$ cat src/rtl/multicycle_ctrl.sv
// multicycle_ctrl -- control FSM for the multicycle RV32I datapath.
//
// Sequences fetch / decode / execute / memory / writeback for the latched
// instruction and drives the ALU operation code, every datapath select and
// every write enable. All outputs are Moore-style decodes of the state
// register, except where a handshake input is passed straight through
// (mem_ready in FETCH/MEMWRITE, zero in BRANCH).
//
// Ports:
//   clk        clock
//   rst_n      synchronous active-low reset; also masks write enables,
//              illegal and instr_done while low
//   instr      instruction register (op [6:0], funct3 [14:12], f7b5 [30])
//   zero       ALU zero flag, used to resolve branches
//   mem_ready  memory access completed this cycle
//   alu_ctrl   ALU operation code
//   alu_src_a  00 PC, 01 oldPC, 10 rs1
//   alu_src_b  00 rs2, 01 imm, 10 constant 4
//   imm_src    000 I, 001 S, 010 B, 011 J, 100 U
//   result_src 00 aluout reg, 01 data reg, 10 ALU direct, 11 imm
//   adr_src    memory address: 0 PC, 1 result
//   pc_write, ir_write, mem_write, reg_write  write enables
//   illegal    one-cycle pulse for an unsupported instruction
//   instr_done one-cycle pulse on the last cycle of an instruction
module multicycle_ctrl #(
  parameter int RESET_STATE = 0,
  parameter int ALU_CTRL_W  = 4
) (
  input  logic                  clk,
  input  logic                  rst_n,
  input  logic [31:0]           instr,
  input  logic                  zero,
  input  logic                  mem_ready,
  output logic [ALU_CTRL_W-1:0] alu_ctrl,
  output logic [1:0]            alu_src_a,
  output logic [1:0]            alu_src_b,
  output logic [2:0]            imm_src,
  output logic [1:0]            result_src,
  output logic                  adr_src,
  output logic                  pc_write,
  output logic                  ir_write,
  output logic                  mem_write,
  output logic                  reg_write,
  output logic                  illegal,
  output logic                  instr_done
);

  typedef enum logic [3:0] {
    S_FETCH    = 4'd0,
    S_DECODE   = 4'd1,
    S_MEMADR   = 4'd2,
    S_MEMREAD  = 4'd3,
    S_MEMWB    = 4'd4,
    S_MEMWRITE = 4'd5,
    S_EXECR    = 4'd6,
    S_EXECI    = 4'd7,
    S_AUIPC    = 4'd8,
    S_ALUWB    = 4'd9,
    S_LUI      = 4'd10,
    S_JAL      = 4'd11,
    S_JALR     = 4'd12,
    S_JALR2    = 4'd13,
    S_BRANCH   = 4'd14
  } state_t;

  localparam state_t RST_ST = state_t'(RESET_STATE[3:0]);

  localparam logic [ALU_CTRL_W-1:0] ALU_ADD  = ALU_CTRL_W'(0);
  localparam logic [ALU_CTRL_W-1:0] ALU_SUB  = ALU_CTRL_W'(1);
  localparam logic [ALU_CTRL_W-1:0] ALU_AND  = ALU_CTRL_W'(2);
  localparam logic [ALU_CTRL_W-1:0] ALU_OR   = ALU_CTRL_W'(3);
  localparam logic [ALU_CTRL_W-1:0] ALU_XOR  = ALU_CTRL_W'(4);
  localparam logic [ALU_CTRL_W-1:0] ALU_SLT  = ALU_CTRL_W'(5);
  localparam logic [ALU_CTRL_W-1:0] ALU_SLL  = ALU_CTRL_W'(6);
  localparam logic [ALU_CTRL_W-1:0] ALU_SLTU = ALU_CTRL_W'(7);
  localparam logic [ALU_CTRL_W-1:0] ALU_SRA  = ALU_CTRL_W'(8);
  localparam logic [ALU_CTRL_W-1:0] ALU_SRL  = ALU_CTRL_W'(9);

  localparam logic [6:0] OP_LOAD  = 7'b0000011;
  localparam logic [6:0] OP_STORE = 7'b0100011;
  localparam logic [6:0] OP_R     = 7'b0110011;
  localparam logic [6:0] OP_I     = 7'b0010011;
  localparam logic [6:0] OP_BR    = 7'b1100011;
  localparam logic [6:0] OP_JAL   = 7'b1101111;
  localparam logic [6:0] OP_JALR  = 7'b1100111;
  localparam logic [6:0] OP_LUI   = 7'b0110111;
  localparam logic [6:0] OP_AUIPC = 7'b0010111;

  localparam logic [2:0] IMM_I = 3'b000;
  localparam logic [2:0] IMM_S = 3'b001;
  localparam logic [2:0] IMM_B = 3'b010;
  localparam logic [2:0] IMM_J = 3'b011;
  localparam logic [2:0] IMM_U = 3'b100;

  state_t     state_q, state_d;
  logic [6:0] op;
  logic [2:0] funct3;
  logic       f7b5;
  logic       pc_write_c, ir_write_c, mem_write_c, reg_write_c;
  logic       illegal_c, done_c;
  logic       unused_instr_bits;

  assign op     = instr[6:0];
  assign funct3 = instr[14:12];
  assign f7b5   = instr[30];
  assign unused_instr_bits = ^{instr[31], instr[29:15], instr[11:7]};

  // R/I-type operation; f7b5 selects SUB only for R-type, SRA for both.
  function automatic logic [ALU_CTRL_W-1:0] funct_alu(input logic [2:0] f3,
                                                      input logic       b5,
                                                      input logic       rtype);
    logic [ALU_CTRL_W-1:0] r;
    case (f3)
      3'b000:  r = (rtype && b5) ? ALU_SUB : ALU_ADD;
      3'b001:  r = ALU_SLL;
      3'b010:  r = ALU_SLT;
      3'b011:  r = ALU_SLTU;
      3'b100:  r = ALU_XOR;
      3'b101:  r = b5 ? ALU_SRA : ALU_SRL;
      3'b110:  r = ALU_OR;
      default: r = ALU_AND;
    endcase
    return r;
  endfunction

  // Comparison used to resolve a branch; reserved funct3 falls back to ADD.
  function automatic logic [ALU_CTRL_W-1:0] branch_alu(input logic [2:0] f3);
    logic [ALU_CTRL_W-1:0] r;
    case (f3[2:1])
      2'b00:   r = ALU_SUB;
      2'b10:   r = ALU_SLT;
      2'b11:   r = ALU_SLTU;
      default: r = ALU_ADD;
    endcase
    return r;
  endfunction

  // BEQ/BGE/BGEU take on zero; BNE/BLT/BLTU take on !zero (SLT result 1).
  function automatic logic branch_take(input logic [2:0] f3, input logic z);
    logic t;
    case (f3)
      3'b000, 3'b101, 3'b111: t = z;
      3'b001, 3'b100, 3'b110: t = !z;
      default:                t = 1'b0;
    endcase
    return t;
  endfunction

  always_ff @(posedge clk) begin
    if (!rst_n) state_q <= RST_ST;
    else        state_q <= state_d;
  end

  always_comb begin
    state_d     = state_q;
    alu_ctrl    = ALU_ADD;
    alu_src_a   = 2'b00;
    alu_src_b   = 2'b00;
    imm_src     = 3'b000;
    result_src  = 2'b00;
    adr_src     = 1'b0;
    pc_write_c  = 1'b0;
    ir_write_c  = 1'b0;
    mem_write_c = 1'b0;
    reg_write_c = 1'b0;
    illegal_c   = 1'b0;
    done_c      = 1'b0;
    case (state_q)
      S_FETCH: begin
        alu_src_b  = 2'b10;
        result_src = 2'b10;
        pc_write_c = mem_ready;
        ir_write_c = mem_ready;
        if (mem_ready) state_d = S_DECODE;
      end
      S_DECODE: begin
        // Branch/jump target computed early into the aluout register.
        alu_src_a = 2'b01;
        alu_src_b = 2'b01;
        imm_src   = (op == OP_JAL) ? IMM_J : IMM_B;
        case (op)
          OP_LOAD, OP_STORE: state_d = S_MEMADR;
          OP_R:              state_d = S_EXECR;
          OP_I:              state_d = S_EXECI;
          OP_BR:             state_d = S_BRANCH;
          OP_JAL:            state_d = S_JAL;
          OP_JALR:           state_d = S_JALR;
          OP_LUI:            state_d = S_LUI;
          OP_AUIPC:          state_d = S_AUIPC;
          default: begin
            illegal_c = 1'b1;
            done_c    = 1'b1;
            state_d   = S_FETCH;
          end
        endcase
      end
      S_MEMADR: begin
        alu_src_a = 2'b10;
        alu_src_b = 2'b01;
        if (op == OP_LOAD) begin
          imm_src = IMM_I;
          state_d = S_MEMREAD;
        end else begin
          imm_src = IMM_S;
          state_d = S_MEMWRITE;
        end
      end
      S_MEMREAD: begin
        adr_src = 1'b1;
        if (mem_ready) state_d = S_MEMWB;
      end
      S_MEMWB: begin
        result_src  = 2'b01;
        reg_write_c = 1'b1;
        done_c      = 1'b1;
        state_d     = S_FETCH;
      end
      S_MEMWRITE: begin
        adr_src     = 1'b1;
        mem_write_c = 1'b1;
        if (mem_ready) begin
          done_c  = 1'b1;
          state_d = S_FETCH;
        end
      end
      S_EXECR: begin
        alu_src_a = 2'b10;
        alu_ctrl  = funct_alu(funct3, f7b5, 1'b1);
        state_d   = S_ALUWB;
      end
      S_EXECI: begin
        alu_src_a = 2'b10;
        alu_src_b = 2'b01;
        imm_src   = IMM_I;
        alu_ctrl  = funct_alu(funct3, f7b5, 1'b0);
        state_d   = S_ALUWB;
      end
      S_AUIPC: begin
        alu_src_a = 2'b01;
        alu_src_b = 2'b01;
        imm_src   = IMM_U;
        state_d   = S_ALUWB;
      end
      S_ALUWB: begin
        reg_write_c = 1'b1;
        done_c      = 1'b1;
        state_d     = S_FETCH;
      end
      S_LUI: begin
        result_src  = 2'b11;
        imm_src     = IMM_U;
        reg_write_c = 1'b1;
        done_c      = 1'b1;
        state_d     = S_FETCH;
      end
      S_JAL: begin
        // PC <- target held in aluout; ALU forms oldPC+4 for the link.
        alu_src_a  = 2'b01;
        alu_src_b  = 2'b10;
        pc_write_c = 1'b1;
        state_d    = S_ALUWB;
      end
      S_JALR: begin
        alu_src_a = 2'b10;
        alu_src_b = 2'b01;
        imm_src   = IMM_I;
        state_d   = S_JALR2;
      end
      S_JALR2: begin
        alu_src_a  = 2'b01;
        alu_src_b  = 2'b10;
        pc_write_c = 1'b1;
        state_d    = S_ALUWB;
      end
      S_BRANCH: begin
        alu_src_a  = 2'b10;
        alu_ctrl   = branch_alu(funct3);
        pc_write_c = branch_take(funct3, zero);
        illegal_c  = (funct3[2:1] == 2'b01);
        done_c     = 1'b1;
        state_d    = S_FETCH;
      end
      default: state_d = S_FETCH;
    endcase
  end

  // Reset masks every side effect so an abandoned instruction writes nothing.
  assign pc_write   = pc_write_c  & rst_n;
  assign ir_write   = ir_write_c  & rst_n;
  assign mem_write  = mem_write_c & rst_n;
  assign reg_write  = reg_write_c & rst_n;
  assign illegal    = illegal_c   & rst_n;
  assign instr_done = done_c      & rst_n;

endmodule

$ cat config.mk
export PLATFORM = asap7
export DESIGN_NAME = multicycle_ctrl
export DESIGN_NICKNAME = d
export VERILOG_FILES = /design/src/rtl/multicycle_ctrl.sv
export SDC_FILE = /design/constraint.sdc
export NUM_CORES = 1
export LEC_CHECK = 0
export BUFFER_PORTS_ARGS = -buffer_cell BUFx2_ASAP7_75t_R
export CORE_MARGIN = 1.2
export CORE_UTILIZATION = 40
export CORNER = BC
export CTS_CLUSTER_SIZE = 30
export DETAILED_ROUTE_END_ITERATION = 8
export PLACE_DENSITY_LB_ADDON = 0.12
export RECOVER_POWER = 100
export SLEW_MARGIN = 20
export SYNTH_ARGS = -nofsm -noshare
export SYNTH_HDL_FRONTEND = slang
export SYNTH_SLANG_ARGS = --single-unit
$ cat constraint.sdc
# times in ps, capacitances in fF
create_clock -name clk -period 250 [get_ports clk]
set_input_delay 25 -clock clk [delete_from_list [all_inputs] [get_ports clk]]
set_output_delay 25 -clock clk [all_outputs]
set_load 3 [all_outputs]
==> flow_summary.toml, run 1 <==
[synthesis]
yosysTopAreaCell = "AO21x1"
yosys_warnings = 1
synth_area_leaders = "AO21x1 (10%), AND3x1 (9.4%), DFFHQNx1 (9.0%), OA21x2 (8.7%), OA211x2 (8.1%)"
synth_cell_types = 28
yosysTopAreaCellShare_pct = 10.11
avgSynthCellArea_um2 = 0.09982
seq_area_frac_synth_pct = 8.989
synth_area_um2 = 12.98
syn_inst = 130
ys_ff_latch = 4
synth_nets = 166

[cts]
clk_latency_ps = 25
root_buffer = "BUFx2"
clkTransAtPathRegs_ps = 7
cts_tree = "built"
cts_max_level = 1
postCtsSetupBuffers = 0
cts.repair.resized = 0
cts_buffers = 3
clockBufferDepth = 2
cts_num_sinks = 4
holdBufCountCts = 0

[floorplan]
die-area_um2 = 65.53
coreArea_um2 = 30.33
initial_utilization_pct = 42.79
ioPinCount = 56
rows = 20
die_height_um = 8.095
die_width_um = 8.095

[route]
drt_iter0_drc = 46
dr_total_vias = 1308
first_pass_iters = 2
wire_per_inst_um = 1.556
m4_wirelength_um = 23
via_per_inst = 6.606
wl_m3_um = 157
routed_wl_um = 308
drc = 0
wl_m2_um = 113
antenna_left = 0

[timing]
rsz0062_at_grt = "no"
worstMarginPinSlew_ps = 79.19
clock-skew-final_ps = 0.8968
slew_headroom_pct = 75.25
fin_tns_setup_ps = 0
period_needed_ps = 240.5
final-hold-violation-count = 0
max_clock_freq_mhz = 4157
finalCritPeriodShare_pct = 96.21
setup_viol = 0
slew_viol_final = 0

[cells_and_area]
finish.utilization_pct = 52.69
nets = 196
final_cell_mix = "BUFx2 (37), AO21x1 (15), AND3x1 (14)"
regMostFlops = "state_q"
largest_reg_flops = 4
syn2layout_area_growth_pct = 23.15
fill_cells = 199
drive_above_1_share_pct = 48.73
layout_commonest_cell = "BUFx2"
reg_top3 = "state_q x4"
n_antenna_cell = 0

[status]
outcome = "finished, final reports clean"

[worst_setup_path]
end_kind = "primary output"
reg2reg_from = "state_q[2]$_SDFFE_PN0P_"
critPathKind = "flip-flop to primary output"
reg2reg_depth = 5
startpoint = "state_q[2]$_SDFFE_PN0P_"
crit_required_ps = 225
worstSetupStartpointType = "flip-flop"
rrSetupSlack_ps = 42
crit_arrival_ps = 216
path_max_fanout = 13
critPathCapture = "imm_src[0]"
timing.rr.end = "state_q[2]$_SDFFE_PN0P_"

[global_route]
grt.overflow.total = 0
grt_pass1_vias = 1233
grt_use_total_pct = 5.754
grt_max_degree = 17
grt_pass1_wl_um = 523

[placed_design]
place_congestion = 0.4781
dp_hpwl_um = 244.5
portBuffers = 34

[pwr]
power_density_nw_per_um2 = 28000
vdd_drop_max_mv = 12.14
power_leakage_nw = 10.79

[worst_hold_path]
hold_class = "primary input to flip-flop"

[flow_run]
max_cap_violations = 0
report_power, final:
group          total (mW)  internal (mW)  leakage, nW  switching [mW]
registers          0.0661         0.0423        0.647          0.0238
clock network      0.0252         0.0158        0.130         0.00941
logic               0.356          0.178         10.0           0.178
critical path, cell delays in order (launching register included):
cell      delay [ps]
DFFHQNx1          68
AND2x4            26
AND3x1            28
AND5x1            34
OR2x2             16
BUFx2             16
kinds of logic after synthesis:
kind of cell,synth area share (%)
AO/OA/AOI/OAI,36.40
XOR/XNOR,2.584
buffers and inverters,13.93
flip-flops,8.989
AND/OR/NAND/NOR,38.09
metrics by stage:
stage / hold WS (ps) / setup slack (ps) / instances / power [mW] / cell area (µm²)
final: 36.05 / 9.464 / 198 / 0.4474 / 15.98
after global routing: 36.19 / 1.922 / 198 / 0.4682 / 15.98
after CTS: 35.52 / 9.537 / 198 / 0.4500 / 15.98
after detailed placement: 62.38 / 36.95 / 195 / 0.4240 / 15.76
after global placement: 62.13 / 36.56 / 195 / 0.4225 / 15.76
after floorplan: 57.68 / 50.81 / 130 / 0.3710 / 12.98
area by class of cell:
| class | count | area (µm²) | share of cell area [%] |
|---|---|---|---|
| Inverter | 15 | 0.6853 | 4.288 |
| Multi-Input combinational cell | 99 | 10.00 | 62.59 |
| Timing Repair Buffer | 37 | 2.741 | 17.15 |
| Clock buffer | 3 | 0.2187 | 1.369 |
| Tap cell | 40 | 1.166 | 7.299 |
| Sequential cell | 4 | 1.166 | 7.299 |
cell usage after synthesis (all sizes together):
master  count
AO21       15
AOI21       1
AO221       1
OR4         3
AO22        3
OA21       11
OR3         1
NAND2       5
AND2       12
AO32        5
NOR2        7
XNOR2       2
NOR3        1
AND3       14
OR2         1
AND4        5
OA211       9
BUF        12
DFFHQN      4
AND5        3
INV        15
worst min path at each step:
stage | from | endpoint | slack [ps] | cells past startpoint
final | rst_n | state_q[3]$_SDFFE_PN0P_ | 36 | 2
after global routing | rst_n | state_q[3]$_SDFFE_PN0P_ | 36 | 2
after CTS | rst_n | state_q[3]$_SDFFE_PN0P_ | 36 | 2
after detailed placement | rst_n | state_q[3]$_SDFFE_PN0P_ | 62 | 2
after global placement | rst_n | state_q[3]$_SDFFE_PN0P_ | 62 | 2
after floorplan | rst_n | state_q[3]$_SDFFE_PN0P_ | 58 | 2
per-layer routing:
metal / track usage, % / up-vias / part of all wire (%)
M6: 0 / 0 / 0
M7: 0 / - / 0
M3: 11.90 / 70 / 51
M4: 1.599 / 20 / 7.5
M5: 2.393 / 0 / 4.5
M1: - / 527 / -
M2: 11.93 / 691 / 37
Note: power is estimated with default switching activity, not from simulation.
==> inputs of run 2 (changes only) <==
--- a/config.mk
+++ b/config.mk
@@ -7,7 +7,7 @@
 export LEC_CHECK = 0
 export BUFFER_PORTS_ARGS = -buffer_cell BUFx2_ASAP7_75t_R
 export CORE_MARGIN = 1.2
-export CORE_UTILIZATION = 40
+export CORE_UTILIZATION = 46
 export CORNER = BC
 export CTS_CLUSTER_SIZE = 30
 export DETAILED_ROUTE_END_ITERATION = 8
==> run 2 against run 1 <==
Combinational power is 2% higher. Sequential share of layout area barely moved. First-iteration DRC count shrank 48%. Via count is 0.54% lower. Final cell count is 0.51% lower. Register-to-register slack improved by 2 ps. Design area about the same. Worst hold slack improved by 0.33 ps. Critical path depth stayed put. Flip-flop and latch count unchanged. Sequential power down 8.5%. Clock skew fell by 0.11 ps.
==> flow_summary.toml, run 2 (synthesized netlist as in run 1, its figures left out) <==
[route]
first_pass_iters = 2
dr_total_vias = 1301
drc = 0
wire_per_inst_um = 1.503
antenna_left = 0
drt_iter0_drc = 24
routed_wl_um = 296
via_per_inst = 6.604

[pwr]
swShare_pct = 46.90
p_comb_share_pct = 80.8
p_int_uw = 237.8
power_density_nw_per_um2 = 28010
p_sw_uw = 210.1
pwr-share-seq_pct = 13.5
power_leakage_nw = 10.87
p_clk_share_pct = 5.7
vdd_drop_max_mv = 10.83

[timing]
slew_headroom_pct = 79.54
setup_viol = 0
slew_viol_final = 0
worstMarginPinSlew_ps = 65.47
finalCritPeriodShare_pct = 94.24
period_needed_ps = 235.6
clock-skew-final_ps = 0.7827
final-hold-violation-count = 0
max_clock_freq_mhz = 4245
fin_tns_setup_ps = 0
rsz0062_at_grt = "no"

[floorplan]
die_width_um = 7.711
coreArea_um2 = 26.87
die-area_um2 = 59.46
rows = 19
die_height_um = 7.711
initial_utilization_pct = 48.29
ioPinCount = 56

[worst_setup_path]
worstSetupStartpointType = "flip-flop"
path_max_fanout = 11
crit_chain = "AND2x4 -> AND3x1 -> AND5x1 -> OR2x2 -> BUFx2"
crit_arrival_ps = 211
critical-path-top-delay-family = "simple AND/OR/NAND/NOR gates"
max_stage_delay_ps = 61
rrSetupSlack_ps = 44
cp_num_buf_inv = 1
slowest_stage = "DFFHQNx1"
crit_required_ps = 225
critPathKind = "flip-flop to primary output"
end_kind = "primary output"

[cells_and_area]
layout_commonest_cell = "BUFx2"
finish.utilization_pct = 59.52
syn2layout_area_growth_pct = 23.26
drive_above_1_share_pct = 49.06
n_antenna_cell = 0
largest_reg_flops = 4
nets = 197
final_cell_mix = "BUFx2 (38), AO21x1 (15), AND3x1 (14)"
final_area_um2 = 15.99
finalNonFillerCells = 197
regMostFlops = "state_q"
reg_top3 = "state_q x4"

[cts]
cts_buffers = 3
cts_num_sinks = 4
cts_tree = "built"
clockBufferDepth = 2
cts_max_level = 1
cts.repair.resized = 0
postCtsSetupBuffers = 0
clkTransAtPathRegs_ps = 7
holdBufCountCts = 0
clk_latency_ps = 25
root_buffer = "BUFx2"

[placed_design]
portBuffers = 34
place_congestion = 0.4739
post-place-cells = 194
dp_hpwl_um = 243.9
place_area_um2 = 15.79

[worst_hold_path]
hold_class = "primary input to flip-flop"

[global_route]
grt_pass1_vias = 1207
grt_pass1_wl_um = 488
grt.overflow.total = 0
grt_max_degree = 17
grt_use_total_pct = 6.101

[flow_run]
max_cap_violations = 0

[status]
outcome = "finished, final reports clean"
-- run 2: changes by cell type in the layout (fill, tap and decap cells not counted) --
cell   change
BUFx2      +1
-- run 2: layout make-up --
class                   instances  area, µm²
clock buffers                   3     0.2187
multi-input cells              99      10.00
well taps                      38      1.108
fillers                       183      10.88
repair buffers                 38      2.814
inverters                      15     0.6853
flip-flops and latches          4      1.166
-- run 2: power by group through the flow --
| stage | Clock [mW] | Combinational [mW] | Sequential (mW) |
|---|---|---|---|
| after CTS | 0.0253 | 0.365 | 0.0608 |
| after global placement | 0 | 0.363 | 0.0614 |
| after detailed placement | 0 | 0.364 | 0.0613 |
| after global routing | 0.0266 | 0.380 | 0.0618 |
| after floorplan | 0 | 0.321 | 0.0498 |
| final | 0.0254 | 0.362 | 0.0605 |
-- run 2: worst paths after layout --
check                          start                       to  depth (start not counted)
max          state_q[3]$_SDFFE_PN0P_               imm_src[0]                          5
min                            rst_n  state_q[3]$_SDFFE_PN0P_                          2
max reg2reg  state_q[2]$_SDFFE_PN0P_  state_q[0]$_SDFFE_PN0P_                          6
min reg2reg  state_q[2]$_SDFFE_PN0P_  state_q[2]$_SDFFE_PN0P_                          2
-- run 2: stage by stage --
step / total power [mW] / setup slack, ps / hold WS, ps
4_1_cts: 0.4512 / 14.57 / 35.36
3_3_place_gp: 0.4239 / 42.69 / 62.05
5_1_grt: 0.4685 / 7.503 / 34.95
3_5_place_dp: 0.4254 / 42.24 / 62.04
2_1_floorplan: 0.3710 / 50.81 / 57.68
6_report: 0.4479 / 14.41 / 36.38
-- run 2: per-layer routing --
layer | global-route usage (%) | routed length [µm] | vias to the layer above
M7 | 0 | 0 | -
M2 | 11.65 | 97 | 663
M6 | 0 | 0 | 0
M5 | 1.940 | 12 | 0
M1 | - | - | 530
M3 | 13.35 | 147 | 91
M4 | 2.451 | 39 | 17
==> inputs of run 3 (changes only) <==
--- a/config.mk
+++ b/config.mk
@@ -5,9 +5,10 @@
 export SDC_FILE = /design/constraint.sdc
 export NUM_CORES = 1
 export LEC_CHECK = 0
+export ABC_AREA = 1
 export BUFFER_PORTS_ARGS = -buffer_cell BUFx2_ASAP7_75t_R
 export CORE_MARGIN = 1.2
-export CORE_UTILIZATION = 46
+export CORE_UTILIZATION = 48
 export CORNER = BC
 export CTS_CLUSTER_SIZE = 30
 export DETAILED_ROUTE_END_ITERATION = 8
==> run 3 against run 2 <==
Wire length shrank 3.4%. Sequential power is 36% lower. Combinational power decreased by 58%. Non-clock buffer count is 3 lower. Flip-flop and latch count did not move. Sequential share of layout area down 0.66 points. Design area increased by 11%. First-iteration DRC count down 50%. Final cell count grew 11%. Register-to-register slack gained 16 ps. Critical endpoint is now instr_done. Worst setup slack is essentially flat.
==> flow_summary.toml, run 3 <==
[status]
outcome = "finished, final reports clean"

[floorplan]
die-area_um2 = 61.97
die_height_um = 7.872
rows = 19
ioPinCount = 56
coreArea_um2 = 27.70
die_width_um = 7.872
initial_utilization_pct = 51.90

[timing]
clock-skew-final_ps = 0.7909
fin_tns_setup_ps = 0
max_clock_freq_mhz = 4244
finalCritPeriodShare_pct = 94.24
period_needed_ps = 235.6
fin_ws_ps = 14.39
rsz0062_at_grt = "no"
worstMarginPinSlew_ps = 55.50
slew_viol_final = 0
final-hold-violation-count = 0
slew_headroom_pct = 82.66
setup_viol = 0

[cts]
holdBufCountCts = 0
clockBufferDepth = 2
cts_num_sinks = 4
clk_latency_ps = 25
cts_tree = "built"
cts_max_level = 1
clkTransAtPathRegs_ps = 7
root_buffer = "BUFx2"
cts_buffers = 3

[route]
wl_m3_um = 140
routed_wl_um = 286
drt_iter0_drc = 12
antenna_left = 0
via_per_inst = 5.553
m4_wirelength_um = 22
dr_total_vias = 1216
wl_m2_um = 109
first_pass_iters = 4
drc = 0
wire_per_inst_um = 1.306

[cells_and_area]
final_cell_mix = "BUFx2 (38), NAND2x1 (32), INVx1 (23)"
regArea_um2 = 1.181
layout_commonest_cell = "BUFx2"
largest_reg_flops = 4
reg_top3 = "state_q x4"
regMostFlops = "state_q"
drive_above_1_share_pct = 35.36
n_antenna_cell = 0
finish.utilization_pct = 64.26
final_area_um2 = 17.80
fill_cells = 183
multi_input_area_um2 = 11.45
syn2layout_area_growth_pct = 23.83
nets = 219

[synthesis]
synthArstFlopShare_pct = 0
yosysTopAreaCell = "NAND2x1"
synth_common_cells = "NAND2x1 (32), INVx1 (22), NOR2x1 (18)"
synth_most_common_cell = "NAND2x1"
synth_area_leaders = "NAND2x1 (19%), NOR2x1 (11%), DFFHQNx1 (8.1%), OAI21x1 (8.1%), AOI21x1 (7.3%)"
synth_cell_types = 26
synth_area_um2 = 14.38
ys.flop_type = "DFFHQNx1"
synth_nets = 181
syn_inst = 145
seq_area_frac_synth_pct = 8.114
yosysTopAreaCellShare_pct = 19.47
ys_ff_latch = 4
yosys_warnings = 1
avgSynthCellArea_um2 = 0.09914

[worst_setup_path]
max_stage_delay_ps = 56
crit_chain = "NAND2x1 -> INVx1 -> NAND2x1 -> INVx1 -> AO21x1 -> NOR2x1 -> AOI21x1 -> BUFx2"
crit_required_ps = 225
cp_num_buf_inv = 3
slowest_stage = "DFFHQNx1"
crit_arrival_ps = 211
path_max_fanout = 6
end_kind = "primary output"
worstSetupStartpointType = "flip-flop"
critPathKind = "flip-flop to primary output"
critical-path-top-delay-family = "flip-flops"

[placed_design]
portBuffers = 34
pre_cts_slack_ps = 33.10
dp_hpwl_um = 261.1
place_congestion = 0.4870
place_area_um2 = 17.71

[pwr]
power_leakage_nw = 11.43
vdd_drop_max_mv = 6.222
power_density_nw_per_um2 = 12120

[global_route]
grt_pass1_wl_um = 478
grt_max_degree = 8
grt_use_total_pct = 5.891
grt.overflow.total = 0
grt_pass1_vias = 1244

[flow_run]
max_cap_violations = 0

[worst_hold_path]
hold_class = "primary input to flip-flop"
run 3: changes by cell type after synthesis, moves of 8 or more:
cell / before / now
OAI21x1: 0 / 10
NAND2x1: 5 / 32
INVx1: 13 / 22
NOR2x1: 6 / 18
AO21x1: 15 / 2
AOI21x1: 1 / 9
OA21x2: 11 / 3
AND3x1: 14 / 4
OA211x2: 9 / 0
run 3: where the power goes:
part           switching [mW]  internal [mW]  leakage, nW
Combinational          0.0945         0.0572         10.6
Clock                 0.00918         0.0158        0.130
Sequential            0.00853         0.0305        0.693
run 3: final timing paths:
| check | from | to | slack, ps | cells past startpoint |
|---|---|---|---|---|
| worst max-delay path | state_q[0]$_SDFFE_PN0P_ | instr_done | 14 | 8 |
| worst min-delay path | rst_n | state_q[0]$_SDFFE_PN0P_ | 18 | 3 |
| worst max register to register | state_q[0]$_SDFFE_PN0P_ | state_q[2]$_SDFFE_PN0P_ | 60 | 7 |
| worst min register to register | state_q[1]$_SDFFE_PN0P_ | state_q[1]$_SDFFE_PN0P_ | 65 | 3 |
run 3: cell type report:
type | instances | share of cell area [%]
timing repair buffer | 35 | 14.33
inverter | 27 | 7.289
multi-input combinational | 112 | 64.29
tap | 38 | 6.224
sequential | 4 | 6.634
clock buffer | 3 | 1.228
run 3: layer usage:
metal | vias up | share of wire (%) | track usage [%]
M3 | 57 | 49 | 12.68
M7 | - | 0 | 0
M5 | 0 | 4.9 | 2.119
M4 | 16 | 7.7 | 1.446
M2 | 610 | 38 | 12.20
M1 | 533 | - | -
M6 | 0 | 0 | 0
run 3: logic make-up after synthesis:
| kind of cell | Yosys count | synth area share (%) |
|---|---|---|
| AO/OA/AOI/OAI | 29 | 23.43 |
| XOR/XNOR | 3 | 3.347 |
| buffers and inverters | 29 | 11.46 |
| flip-flops | 4 | 8.114 |
| AND/OR/NAND/NOR | 80 | 53.65 |
run 3: tightest hold or removal path: stages:
cell     delay (ps)
BUFx2            15
OAI21x1           7
AOI21x1           5
run 3: what timing repair did:
| item | in CTS | in global routing |
|---|---|---|
| setup buffers | 0 | 0 |
| endpoints found under the setup margin | 0 | 2 |
| gates resized for setup | 0 | 1 |
run 3: per-stage QoR:
step                power, mW  instances  hold WS [ps]
floorplan              0.1650        145         41.14
finish                 0.2157        219         17.60
global route           0.2258        219         18.00
global placement       0.1942        216         43.61
detailed placement     0.1957        216         44.14
CTS                    0.2204        219         17.84
